$ cat src/rtl/alu16_reg.sv
// alu16_reg: registered 16-bit ALU with Z/N/C/V flags; define ALU_SAT_EN to add a sat input for saturating ADD/SUB
module alu16_reg #(
  parameter int WIDTH = 16,
  parameter int SHW = 4
) (
  input  logic             clk,
  input  logic             rst_n,
  input  logic             in_valid,
  input  logic [WIDTH-1:0] in1,
  input  logic [WIDTH-1:0] in2,
  input  logic [2:0]       mode,
`ifdef ALU_SAT_EN
  input  logic             sat,
`endif
  output logic [WIDTH-1:0] out,
  output logic             out_valid,
  output logic             flag_z,
  output logic             flag_n,
  output logic             flag_c,
  output logic             flag_v
);
  localparam logic [2:0] OP_ADD = 3'd0, OP_SUB = 3'd1, OP_SHR = 3'd2, OP_SHL = 3'd3;
  localparam logic [2:0] OP_AND = 3'd4, OP_OR = 3'd5, OP_NOT = 3'd6, OP_XOR = 3'd7;
  logic [WIDTH:0] sum, diff, shr, shl;
  logic [WIDTH-1:0] res_d, out_q;
  logic c_d, v_d, add_v, sub_v, big;
  logic z_q, n_q, c_q, v_q, valid_q;
  assign sum   = {1'b0, in1} + {1'b0, in2};
  assign diff  = {1'b0, in1} - {1'b0, in2};
  assign add_v = (in1[WIDTH-1] == in2[WIDTH-1]) && (sum[WIDTH-1] != in1[WIDTH-1]);
  assign sub_v = (in1[WIDTH-1] != in2[WIDTH-1]) && (diff[WIDTH-1] != in1[WIDTH-1]);
  assign big   = |in2[WIDTH-1:SHW];
  assign shr   = {in1, 1'b0} >> in2[SHW-1:0];
  assign shl   = {1'b0, in1} << in2[SHW-1:0];
  // result and carry/overflow selection; the extra bit of shr/shl captures the last bit shifted out
  always_comb begin
    res_d = '0;
    c_d   = 1'b0;
    v_d   = 1'b0;
    case (mode)
      OP_ADD: begin res_d = sum[WIDTH-1:0]; c_d = sum[WIDTH]; v_d = add_v; end
      OP_SUB: begin res_d = diff[WIDTH-1:0]; c_d = diff[WIDTH]; v_d = sub_v; end
      OP_SHR: begin res_d = big ? '0 : shr[WIDTH:1]; c_d = !big && shr[0]; end
      OP_SHL: begin res_d = big ? '0 : shl[WIDTH-1:0]; c_d = !big && shl[WIDTH]; end
      OP_AND: res_d = in1 & in2;
      OP_OR:  res_d = in1 | in2;
      OP_NOT: res_d = ~in1;
      OP_XOR: res_d = in1 ^ in2;
      default: res_d = '0;
    endcase
`ifdef ALU_SAT_EN
    if (sat && v_d && (mode == OP_ADD || mode == OP_SUB))
      res_d = in1[WIDTH-1] ? {1'b1, {(WIDTH-1){1'b0}}} : {1'b0, {(WIDTH-1){1'b1}}};
`endif
  end
  // capture result and flags on valid input; out_valid tracks in_valid with one cycle delay
  always_ff @(posedge clk or negedge rst_n) begin
    if (!rst_n) begin
      out_q   <= '0;
      z_q     <= 1'b0;
      n_q     <= 1'b0;
      c_q     <= 1'b0;
      v_q     <= 1'b0;
      valid_q <= 1'b0;
    end else begin
      valid_q <= in_valid;
      if (in_valid) begin
        out_q <= res_d;
        z_q   <= res_d == '0;
        n_q   <= res_d[WIDTH-1];
        c_q   <= c_d;
        v_q   <= v_d;
      end
    end
  end
  assign out       = out_q;
  assign out_valid = valid_q;
  assign flag_z    = z_q;
  assign flag_n    = n_q;
  assign flag_c    = c_q;
  assign flag_v    = v_q;
endmodule

$ cat config.mk
export PLATFORM = ihp-sg13g2
export DESIGN_NAME = alu16_reg
export DESIGN_NICKNAME = d
export VERILOG_FILES = /design/src/rtl/alu16_reg.sv
export SDC_FILE = /design/constraint.sdc
export NUM_CORES = 1
export LEC_CHECK = 0
export CORE_MARGIN = 20
export CORE_UTILIZATION = 50
export DETAILED_ROUTE_END_ITERATION = 10
export DONT_BUFFER_PORTS = 1
export HOLD_SLACK_MARGIN = 0.06
export PLACE_DENSITY_LB_ADDON = 0.2
export SYNTH_ARGS = -nofsm -noshare
export SYNTH_HDL_FRONTEND = slang
export SYNTH_SLANG_ARGS = --single-unit
$ cat constraint.sdc
create_clock -name clk -period 5.4 [get_ports clk]
set_input_delay 1.08 -clock clk [delete_from_list [all_inputs] [get_ports clk]]
set_output_delay 1.08 -clock clk [all_outputs]
set_load 0.1 [all_outputs]
# [Word-level counts from Yosys, hierarchy flattened]
# Index checks and enable logic that the tools add are counted.
[totals] reg_bits=21 latch_bits=0 mem_bits_rw=0 romBits=0 input_bits=38 out_inout_bits=21 elab_cells=38 n_memories=0
[classes] addsub=2 multipliers=0 div_mod_pow=0 order_cmp=0 n_eq_ne=11 n_shift=2 n_mux=5 bitwise=4 reduce_logical=8
[op_table] op="16-bit case mux with 8 select lines" count=1
[op_table] op="16-bit 2-to-1 mux" count=2
[op_table] op="16-bit by 16-bit adder with 17-bit output" count=1
[op_table] op="16-bit by 4-bit << shifter with 17-bit output" count=1
[op_table] op="17-bit by 4-bit >> shifter with 17-bit output" count=1
[op_table] op="16-bit by 16-bit subtractor with 17-bit output" count=1
[op_table] op="16-bit AND" count=1
[op_table] op="16-bit logical NOT" count=1
[op_table] op="16-bit NOT" count=1
[op_table] op="16-bit bitwise OR" count=1
[op_table] op="16-bit XOR" count=1
[op_table] op="3-bit equality test, second input constant" count=4
[op_table] op="12-bit OR reduction" count=1
[op_table] op="3-bit by 2-bit equality test with 1-bit output, second input constant" count=2
[op_table] op="1-bit logical AND" count=4
[op_table] op="1-bit case mux with 4 select lines" count=1
[op_table] op="3-bit by 1-bit equality test with 1-bit output, second input constant" count=1
[op_table] op="3-bit logical NOT" count=1
[op_table] op="1-bit inequality test" count=3
[op_table] op="1-bit case mux with 2 select lines" count=1
[op_table] op="1-bit equality test" count=1
[op_table] op="1-bit logical NOT" count=1

# [Depth between registers and ports, before layout]
# Gate-level depths: netlist (run 1).
[depth] depth_word=4 mapped_depth=15 depth_no_buf=11

# [Worst setup path before layout (run 1)]
# OpenSTA, ideal clock, no wires.
[synth_timing] kind="input -> register" start="in in2[0]" end="reg z_q (netlist: flag_z)" setup_time_ns=0.117 arrival_time_ns=2.720 t_required_ns=5.283 path_slack_ns=2.562 cell_stages=13 n_path_buf=2 path_cell_list="buf_16 -> nor2b_2 -> a221oi_1 -> a221oi_1 -> o21ai_1 -> buf_4 -> a221oi_1 -> or4_1 -> nor4_2 -> nand4_1 -> nor4_2 -> and3_1 -> a21o_1"
[synth_between] elab_chain_len=4 elab_cells_between_ends=11 classes_between="add/sub: 2; shift: 2; mux: 3; bitwise: 3; reduce/logical: 1"
[synth_lines] element="from (decl)" line_no="10" rtl="input logic [WIDTH-1:0] in2,"
[synth_lines] element="parallel branches: the longest is 2 deep, another holds 16-bit by 16-bit subtractor with 17-bit output"
[synth_lines] element="16-bit case mux with 8 select lines *" line_no="40" rtl="case (mode)"
[synth_lines] element="16-bit logical NOT *" line_no="69" rtl="z_q <= res_d == '0;"
[synth_lines] element="to (signal assigned)" line_no="60" rtl="z_q <= 1'b0;"
[synth_lines] element="to (signal assigned)" line_no="69"
[synth_lines] element="to (decl)" line_no="27" rtl="logic z_q, n_q, c_q, v_q, valid_q;"
# Every way passes the cells marked *.
# A chain may end at the register's enable or synchronous reset.

# [Worst setup path after layout (run 1)]
# Ends and elaborated chain as after synthesis.

==> results of run 1 <==
-- critical path, stage by stage --
cell and delay [ns]:
nor2b_2 0.09, o21ai_1 0.17, a221oi_1 0.20, o21ai_1 0.39, a221oi_1 0.17, or4_1 0.30, nor4_2 0.16, nand4_1 0.17
nor4_2 0.15, and3_1 0.15, a21o_1 0.10
-- flip-flops by register name (all words and copies together), names as in the netlist --
signal,cells
flag_v,1
out_valid,1
flag_c,1
out,16
flag_z,1
-- placed cells by master, fill, tap and decap left out --
cell and n:
nand3b_1 9, nand2_1 65, xor2_1 9, a21oi_1 62, a221oi_1 36, and2_1 14
or4_1 6, a21o_1 12, nor2b_2 1, nor4_2 2, or2_1 10, buf_1 19
mux4_1 18, inv_2 1, nor2_1 87, or3_1 2, o21ai_1 72, mux2_1 65
buf_4 5, a22oi_1 16, nor3_2 1, inv_1 32, and3_1 9, xnor2_1 8
nand3_1 32, nor2b_1 14, and4_1 5, nor3_1 24, nand2b_1 25, nor4_1 16
nand4_1 22, dfrbpq_1 20
-- logic make-up after synthesis --
| group | after synthesis |
|---|---|
| multiplexers | 83 |
| AND/OR/NAND/NOR | 344 |
| flip-flops | 20 |
| buffers and inverters | 125 |
| XOR/XNOR | 17 |
| AO/OA/AOI/OAI | 198 |
-- synthesized netlist by cell type, drive strengths merged --
library cell,count
buf,92
nor2,87
o21ai,72
mux2,65
nand2,65
a21oi,62
a221oi,36
inv,33
nand3,32
nand2b,25
nor3,25
nand4,22
dfrbpq,20
mux4,18
nor4,18
a22oi,16
nor2b,15
and2,14
a21o,12
or2,10
and3,9
nand3b,9
xor2,9
xnor2,8
or4,6
and4,5
or3,2
-- report_power, final --
part           total [mW]  internal [mW]  switching, mW
registers           0.298          0.221         0.0770
clock network      0.0648         0.0340         0.0304
logic               0.226          0.105          0.121
-- per-stage QoR --
step | util | instance area [um2] | worst slack (ns) | hold WS (ns)
2_1_floorplan | - | 9210 | 2.56 | 0.550
3_5_place_dp | 0.478 | 8560 | 2.17 | 0.567
5_1_grt | 0.482 | 8630 | 2.20 | 0.600
3_3_place_gp | 0.478 | 8560 | 2.22 | 0.570
6_report | 0.482 | 8630 | 2.33 | 0.580
4_1_cts | 0.482 | 8630 | 2.36 | 0.581
-- path summary, 6_finish.rpt --
path	from	end	slack (ns)	cells after the start
max	in2[0]	flag_z$_DFFE_PN0P_	2.33	11
min	out[11]$_DFFE_PN0P_	out[11]$_DFFE_PN0P_	0.58	2
max reg2reg	out[15]$_DFFE_PN0P_	out[15]$_DFFE_PN0P_	4.32	2
min reg2reg	out[11]$_DFFE_PN0P_	out[11]$_DFFE_PN0P_	0.58	2
max in group asynchronous	rst_n	out[2]$_DFFE_PN0P_	4.38	0
min in group asynchronous	rst_n	out[15]$_DFFE_PN0P_	0.99	0
-- layout make-up --
type,count,area [um2],area share
multi-input combinational,642,7260,0.841
sequential,20,980,0.114
inverter,33,181,0.0210
timing repair buffer,19,138,0.0160
clock buffer,5,72.6,0.00841
-- routing by layer --
layer	routed length (um)	global-route usage	up-vias	share of wire
Metal2	11700	0.266	2751	0.47
Metal4	1910	0.00368	3	0.076
Metal1	-	-	2742	-
Metal5	39	0	-	0.0016
Metal3	11400	0.167	296	0.45
==> out/metrics.csv, run 1 <==
metric,value,unit
status,completed,
Max Slew Vio Count,0,
Layout area overhead,-6.32,%
# Taps,0,
Tcrit/Tclk final,0.568,
Pleak,601,nW
number of synthesized register bits,20,
Final Hold Fails,0,
largest family of logic cells by synthesized area,simple AND/OR/NAND/NOR gates,
CP Capture Type,flop,
cell accounting for the most synthesized area,mux2_1,
pin count of the biggest net entering global routing,50,
Routability Congestion,0.508,
simple-gate portion of the synthesized area,0.335,
Final Total Pwr,590,uW
Netlist cell types,34,
RSZ-0062 raised after global routing,no,
Post-Route WL,25000,um
Worst Hold Class,flop to flop,
clk sinks,20,
Total GRT Usage,0.106,
first-pass GRT wire length,38400,um
H-tree levels,2,
dominant cells by area after synthesis,"mux2_1, dfrbpq_1, mux4_1, o21ai_1, nor2_1",
num ports,59,
I/O Buffers,0,
maxcap violations,0,
die area,30900,um2
sequential cell area fraction in the yosys report,0.106,
post-synthesis compound-gate area fraction,0.224,
post-cts resize count,0,
post-CTS setup buffer count,0,
Clock Path Buffers,2,
CTS tree,done,
normalized max-slew margin,0.659,
vias in the first global route,5464,
Worst-Margin Slew,0.855,ns
Synth Net Count,825,
Nets,759,
post-synthesis mux area share,0.202,
DP HPWL,19500,um
Max VDD drop,1330,uV
Initial DRC Count,473,
Mapped Area,9210,um2
Initial Util,0.514,
# rows,35,
critical path launch point type,primary input,
clk_skew,0,ns
worst-path fanout max,46,
Root Buffer,buf_4,
WL/cell,34.8,um
Final ANT Viol Nets,0,
XOR/XNOR share of the synthesized area,0.0268,
DR vias,5792,
top-area cell type share of the netlist area,0.128,
Syn Area/Cell,11.7,um2
drc violations,0,
Cell Pwr Density,68.3,nW/um2
max-fanout violation count,0,
Final Setup Violations,0,
CTS buffer count,5,
share of cells above drive strength 1,0.0139,
Final Instance Count excl. Fillers,719,
required time of the critical path,5.47,ns
FMAX,326,MHz
clock latency on the worst-skew pair,0.18,ns
fill cell count,1140,
CP Class,primary input to flop,
Final Critical Period,3.07,ns
initial antenna violation count,0,
Core Area,17900,um2
Congestion Overflow GR,0,
clk slew on worst S/H paths,0.04,ns
Syn Inst Count,787,
placed insts,714,
Worst EP arrival,3.14,ns
die boundary width,176,um
Ant. Diodes,0,
Hold Buf Count CTS,0,
Sum Neg Setup Slack,0,ns
Die Ht,176,um
yosys warns,1,
First-pass DRT Iterations,5,
via density per instance,8.06,
Power figures use the tool's default switching activity.
==> run 2: changes to the inputs <==
- clock period: 5.4 -> 2.8 ns (I/O delays scaled with it)
==> out/metrics.csv, run 2 (synthesis gave the netlist of run 1 again) <==
metric,value,unit
WL/cell,35.4,um
CP max-delay cell,or4_1,
Hold Buf Count CTS,0,
Final ANT Viol Nets,0,
WP buf/inv,0,
drc violations,0,
die area,30900,um2
Tcrit/Tclk final,0.864,
Routability Congestion,0.523,
Post-Route WL,25500,um
fill cell count,1140,
first-pass GRT wire length,39600,um
Metal3 wire length,11500,um
Metal4 wire len,2030,um
"commonest non-fill, non-tap cell in the layout",nor2_1,
share of cells above drive strength 1,0.0180,
Nets,762,
Clock Path Buffers,2,
initial antenna violation count,0,
global routing Metal2 resource utilization,0.274,
clk slew on worst S/H paths,0.04,ns
normalized max-slew margin,0.659,
Sw Ratio,0.393,
I/O Buffers,0,
wl on Metal2,12000,um
Die Ht,176,um
DR vias,5960,
Int Pwr,697,uW
Cell Pwr Density,133,nW/um2
status,completed,
crit-path max cell delay,0.28,ns
clk sinks,20,
grt Metal4 use,0.00486,
Initial DRC Count,500,
# Taps,0,
Max VDD drop,774,uV
Placed Area,8590,um2
pin count of the biggest net entering global routing,50,
required time of the critical path,2.88,ns
Max Slew Vio Count,0,
CTS tree,done,
post-cts resize count,0,
Seq pwr share,0.500,
RSZ-0062 raised after global routing,no,
Congestion Overflow GR,0,
CTS buffer count,5,
FMAX,413,MHz
Clock Power Share,0.111,
Initial Util,0.514,
clock latency on the worst-skew pair,0.19,ns
Pleak,600,nW
clk_skew,0,ns
maxcap violations,0,
Core Area,17900,um2
most used routing layer,Metal2,
Worst-Margin Slew,0.854,ns
Hold WS,0.399,ns
post-CTS setup buffer count,0,
NetSw,452,uW
num ports,59,
"CP delay by family, top",simple AND/OR/NAND/NOR gates,
vias in the first global route,5605,
Worst Hold Class,primary input to flop,
Worst EP arrival,2.50,ns
Layout area overhead,-6.03,%
First-pass DRT Iterations,5,
Final Critical Period,2.42,ns
Total GRT Usage,0.109,
die boundary width,176,um
Final Instance Area,8660,um2
Metal3 Use GR,0.172,
DP HPWL,19800,um
critical path launch point type,primary input,
most frequent cells in the layout,"nor2_1, o21ai_1, mux2_1, nand2_1, a21oi_1",
H-tree levels,2,
Final Hold Fails,0,
Root Buffer,buf_4,
# rows,35,
CP Capture Type,flop,
CP Class,primary input to flop,
Ant. Diodes,0,
worst path cell trace,"xnor2_1, or4_1, nor2_1, a221oi_1, or3_1, o21ai_1, and2_1, mux2_1, nor4_1, and3_1, a21o_1",
number of flip-flops in the largest register,16,
via density per instance,8.25,
Sum Neg Setup Slack,0,ns
max-fanout violation count,0,
Logic pwr share,0.388,
Final Setup Violations,0,
worst-path fanout max,11,
run 2: per-stage QoR:
step / utilization / cells / power, mW / setup slack [ns]
2_1_floorplan: - / 787 / 0.989 / 0.482
3_3_place_gp: 0.479 / 717 / 1.01 / 0.161
3_5_place_dp: 0.479 / 717 / 1.01 / 0.194
4_1_cts: 0.483 / 722 / 1.14 / 0.385
5_1_grt: 0.483 / 722 / 1.20 / 0.191
6_report: 0.483 / 722 / 1.15 / 0.380
run 2: final timing paths:
check	startpoint	end	slack, ns	cells after the start
setup / recovery	in2[5]	flag_z$_DFFE_PN0P_	0.38	11
min in group asynchronous	rst_n	flag_v$_DFFE_PN0P_	0.46	0
hold / removal	in_valid	out_valid$_DFF_PN0_	0.40	0
setup reg to reg	out[15]$_DFFE_PN0P_	out[15]$_DFFE_PN0P_	1.72	2
max in group asynchronous	rst_n	out[3]$_DFFE_PN0P_	2.31	0
hold reg to reg	out[1]$_DFFE_PN0P_	out[1]$_DFFE_PN0P_	0.58	2
run 2: final cells by class:
type,count,area (um2),area share
Sequential cell,20,980,0.113
Timing Repair Buffer,22,165,0.0191
Clock buffer,5,72.6,0.00838
Inverter,33,181,0.0210
Multi-Input combinational cell,642,7260,0.838
run 2: power groups by stage:
stage	Combinational, mW	Clock, mW	Sequential (mW)
2_1_floorplan	0.423	0	0.565
3_3_place_gp	0.426	0	0.582
3_5_place_dp	0.432	0	0.582
4_1_cts	0.434	0.130	0.578
5_1_grt	0.483	0.142	0.579
6_report	0.446	0.128	0.575
run 2: routing by layer:
layer   vias up  share of wire
Metal2     2851           0.47
Metal1     2748              -
Metal5        -        0.00086
Metal3      355           0.45
Metal4        6          0.079
==> run 3: changes to the inputs <==
- CTS_BUF_LIST: not set -> sg13g2_buf_8
==> out/metrics.csv, run 3 (synthesis gave the netlist of run 1 again) <==
metric,value,unit
# rows,35,
normalized max-slew margin,0.659,
placed insts,717,
Tcrit/Tclk final,0.883,
"CP delay by family, top",simple AND/OR/NAND/NOR gates,
worst hold start,in_valid,
Metal4 wire len,2240,um
Max Slew Vio Count,0,
die boundary width,176,um
# Taps,0,
Reg2Reg Depth,2,
WL/cell,35.3,um
grt Metal4 use,0.00486,
wl on Metal2,11700,um
Final Critical Period,2.47,ns
Sw Ratio,0.376,
Seq pwr share,0.470,
I/O Buffers,0,
drc violations,0,
Initial Util,0.514,
clk sinks,20,
FMAX,405,MHz
crit-path max cell delay,0.28,ns
Worst EP arrival,2.50,ns
Die Ht,176,um
Final Instance Count excl. Fillers,722,
CP max-delay cell,or4_1,
Root Buffer,buf_8,
CP Class,primary input to flop,
Core Area,17900,um2
FF-to-FF Start,out[15]$_DFFE_PN0P_,
worst hold stages,0,
clock latency on the worst-skew pair,0.14,ns
H-tree levels,2,
via density per instance,8.34,
DR vias,6018,
Final Setup Violations,0,
Final Instance Area,8700,um2
pre-CTS setup slack,0.194,ns
Sum Neg Setup Slack,0,ns
Total GRT Usage,0.110,
Nets,762,
vias in the first global route,5609,
NetSw,461,uW
Congestion Overflow GR,0,
Final Hold Fails,0,
CP Depth,11,
maxcap violations,0,
Logic pwr share,0.363,
DP HPWL,19800,um
Final Total Pwr,1.23,mW
worst-path fanout max,11,
initial antenna violation count,0,
max-fanout violation count,0,
CP Capture Type,flop,
Max VDD drop,1390,uV
number of flip-flops in the largest register,16,
Clock Path Buffers,2,
worst path cell trace,"xnor2_1, or4_1, nor2_1, a221oi_1, or3_1, o21ai_1, and2_1, mux2_1, nor4_1, and3_1, a21o_1",
pin count of the biggest net entering global routing,50,
Hold Buf Count CTS,0,
Worst Hold Class,primary input to flop,
"commonest non-fill, non-tap cell in the layout",nor2_1,
CTS buffer count,5,
Layout area overhead,-5.53,%
die area,30900,um2
Hold WS,0.452,ns
Worst Setup SP,in2[5],
most used routing layer,Metal2,
required time of the critical path,2.82,ns
clk_skew,0,ns
Int Pwr,764,uW
Layout Utilization,0.486,
first-pass GRT wire length,39600,um
status,completed,
critical path launch point type,primary input,
Final ANT Viol Nets,0,
Placed Area,8590,um2
Ant. Diodes,0,
clk slew on worst S/H paths,0.03,ns
Worst-Margin Slew,0.854,ns
WP buf/inv,0,
RSZ-0062 raised after global routing,no,
share of cells above drive strength 1,0.0180,
post-CTS setup buffer count,0,
Initial DRC Count,503,
global routing Metal2 resource utilization,0.274,
Pleak,599,nW
Routability Congestion,0.523,
Clock Power Share,0.167,
CTS tree,done,
Metal3 Use GR,0.173,
most frequent cells in the layout,"nor2_1, o21ai_1, mux2_1, nand2_1, a21oi_1",
First-pass DRT Iterations,5,
post-cts resize count,0,
num ports,59,
Metal3 wire length,11400,um
Cell Pwr Density,141,nW/um2
Final WS setup,0.329,ns
Post-Route WL,25500,um
run 3: changes by cell type in the layout (fill, tap and decap cells not counted):
cell,delta
buf_4,-5
buf_8,+5
run 3: worst register-to-register path, stage delays in order (launching register included):
cell	delay, ns
dfrbpq_1	0.74
nor2_1	0.12
a21oi_1	0.08
run 3: worst paths after layout:
kind / endpoint / slack [ns]
min reg2reg: out[1]$_DFFE_PN0P_ / 0.58
max reg2reg: out[15]$_DFFE_PN0P_ / 1.73
min in group asynchronous: flag_c$_DFFE_PN0P_ / 0.52
max: flag_z$_DFFE_PN0P_ / 0.33
min: out_valid$_DFF_PN0_ / 0.45
max in group asynchronous: out[4]$_DFFE_PN0P_ / 2.26
run 3: area by class of cell:
class,instances,area [um2]
clock buffers,5,118
fillers,1134,9200
inverters,33,181
repair buffers,22,165
multi-input cells,642,7260
flip-flops and latches,20,980
run 3: power by group through the flow:
| stage | Sequential, mW | Combinational (mW) | Clock [mW] |
|---|---|---|---|
| 2_1_floorplan | 0.565 | 0.423 | 0 |
| 3_3_place_gp | 0.582 | 0.426 | 0 |
| 3_5_place_dp | 0.582 | 0.432 | 0 |
| 4_1_cts | 0.579 | 0.435 | 0.207 |
| 5_1_grt | 0.581 | 0.483 | 0.220 |
| 6_report | 0.576 | 0.445 | 0.204 |
run 3: layer usage:
metal   share of wire  up-vias
Metal1              -     2750
Metal2           0.46     2851
Metal3           0.45      405
Metal4          0.088       12
Metal5         0.0064        -
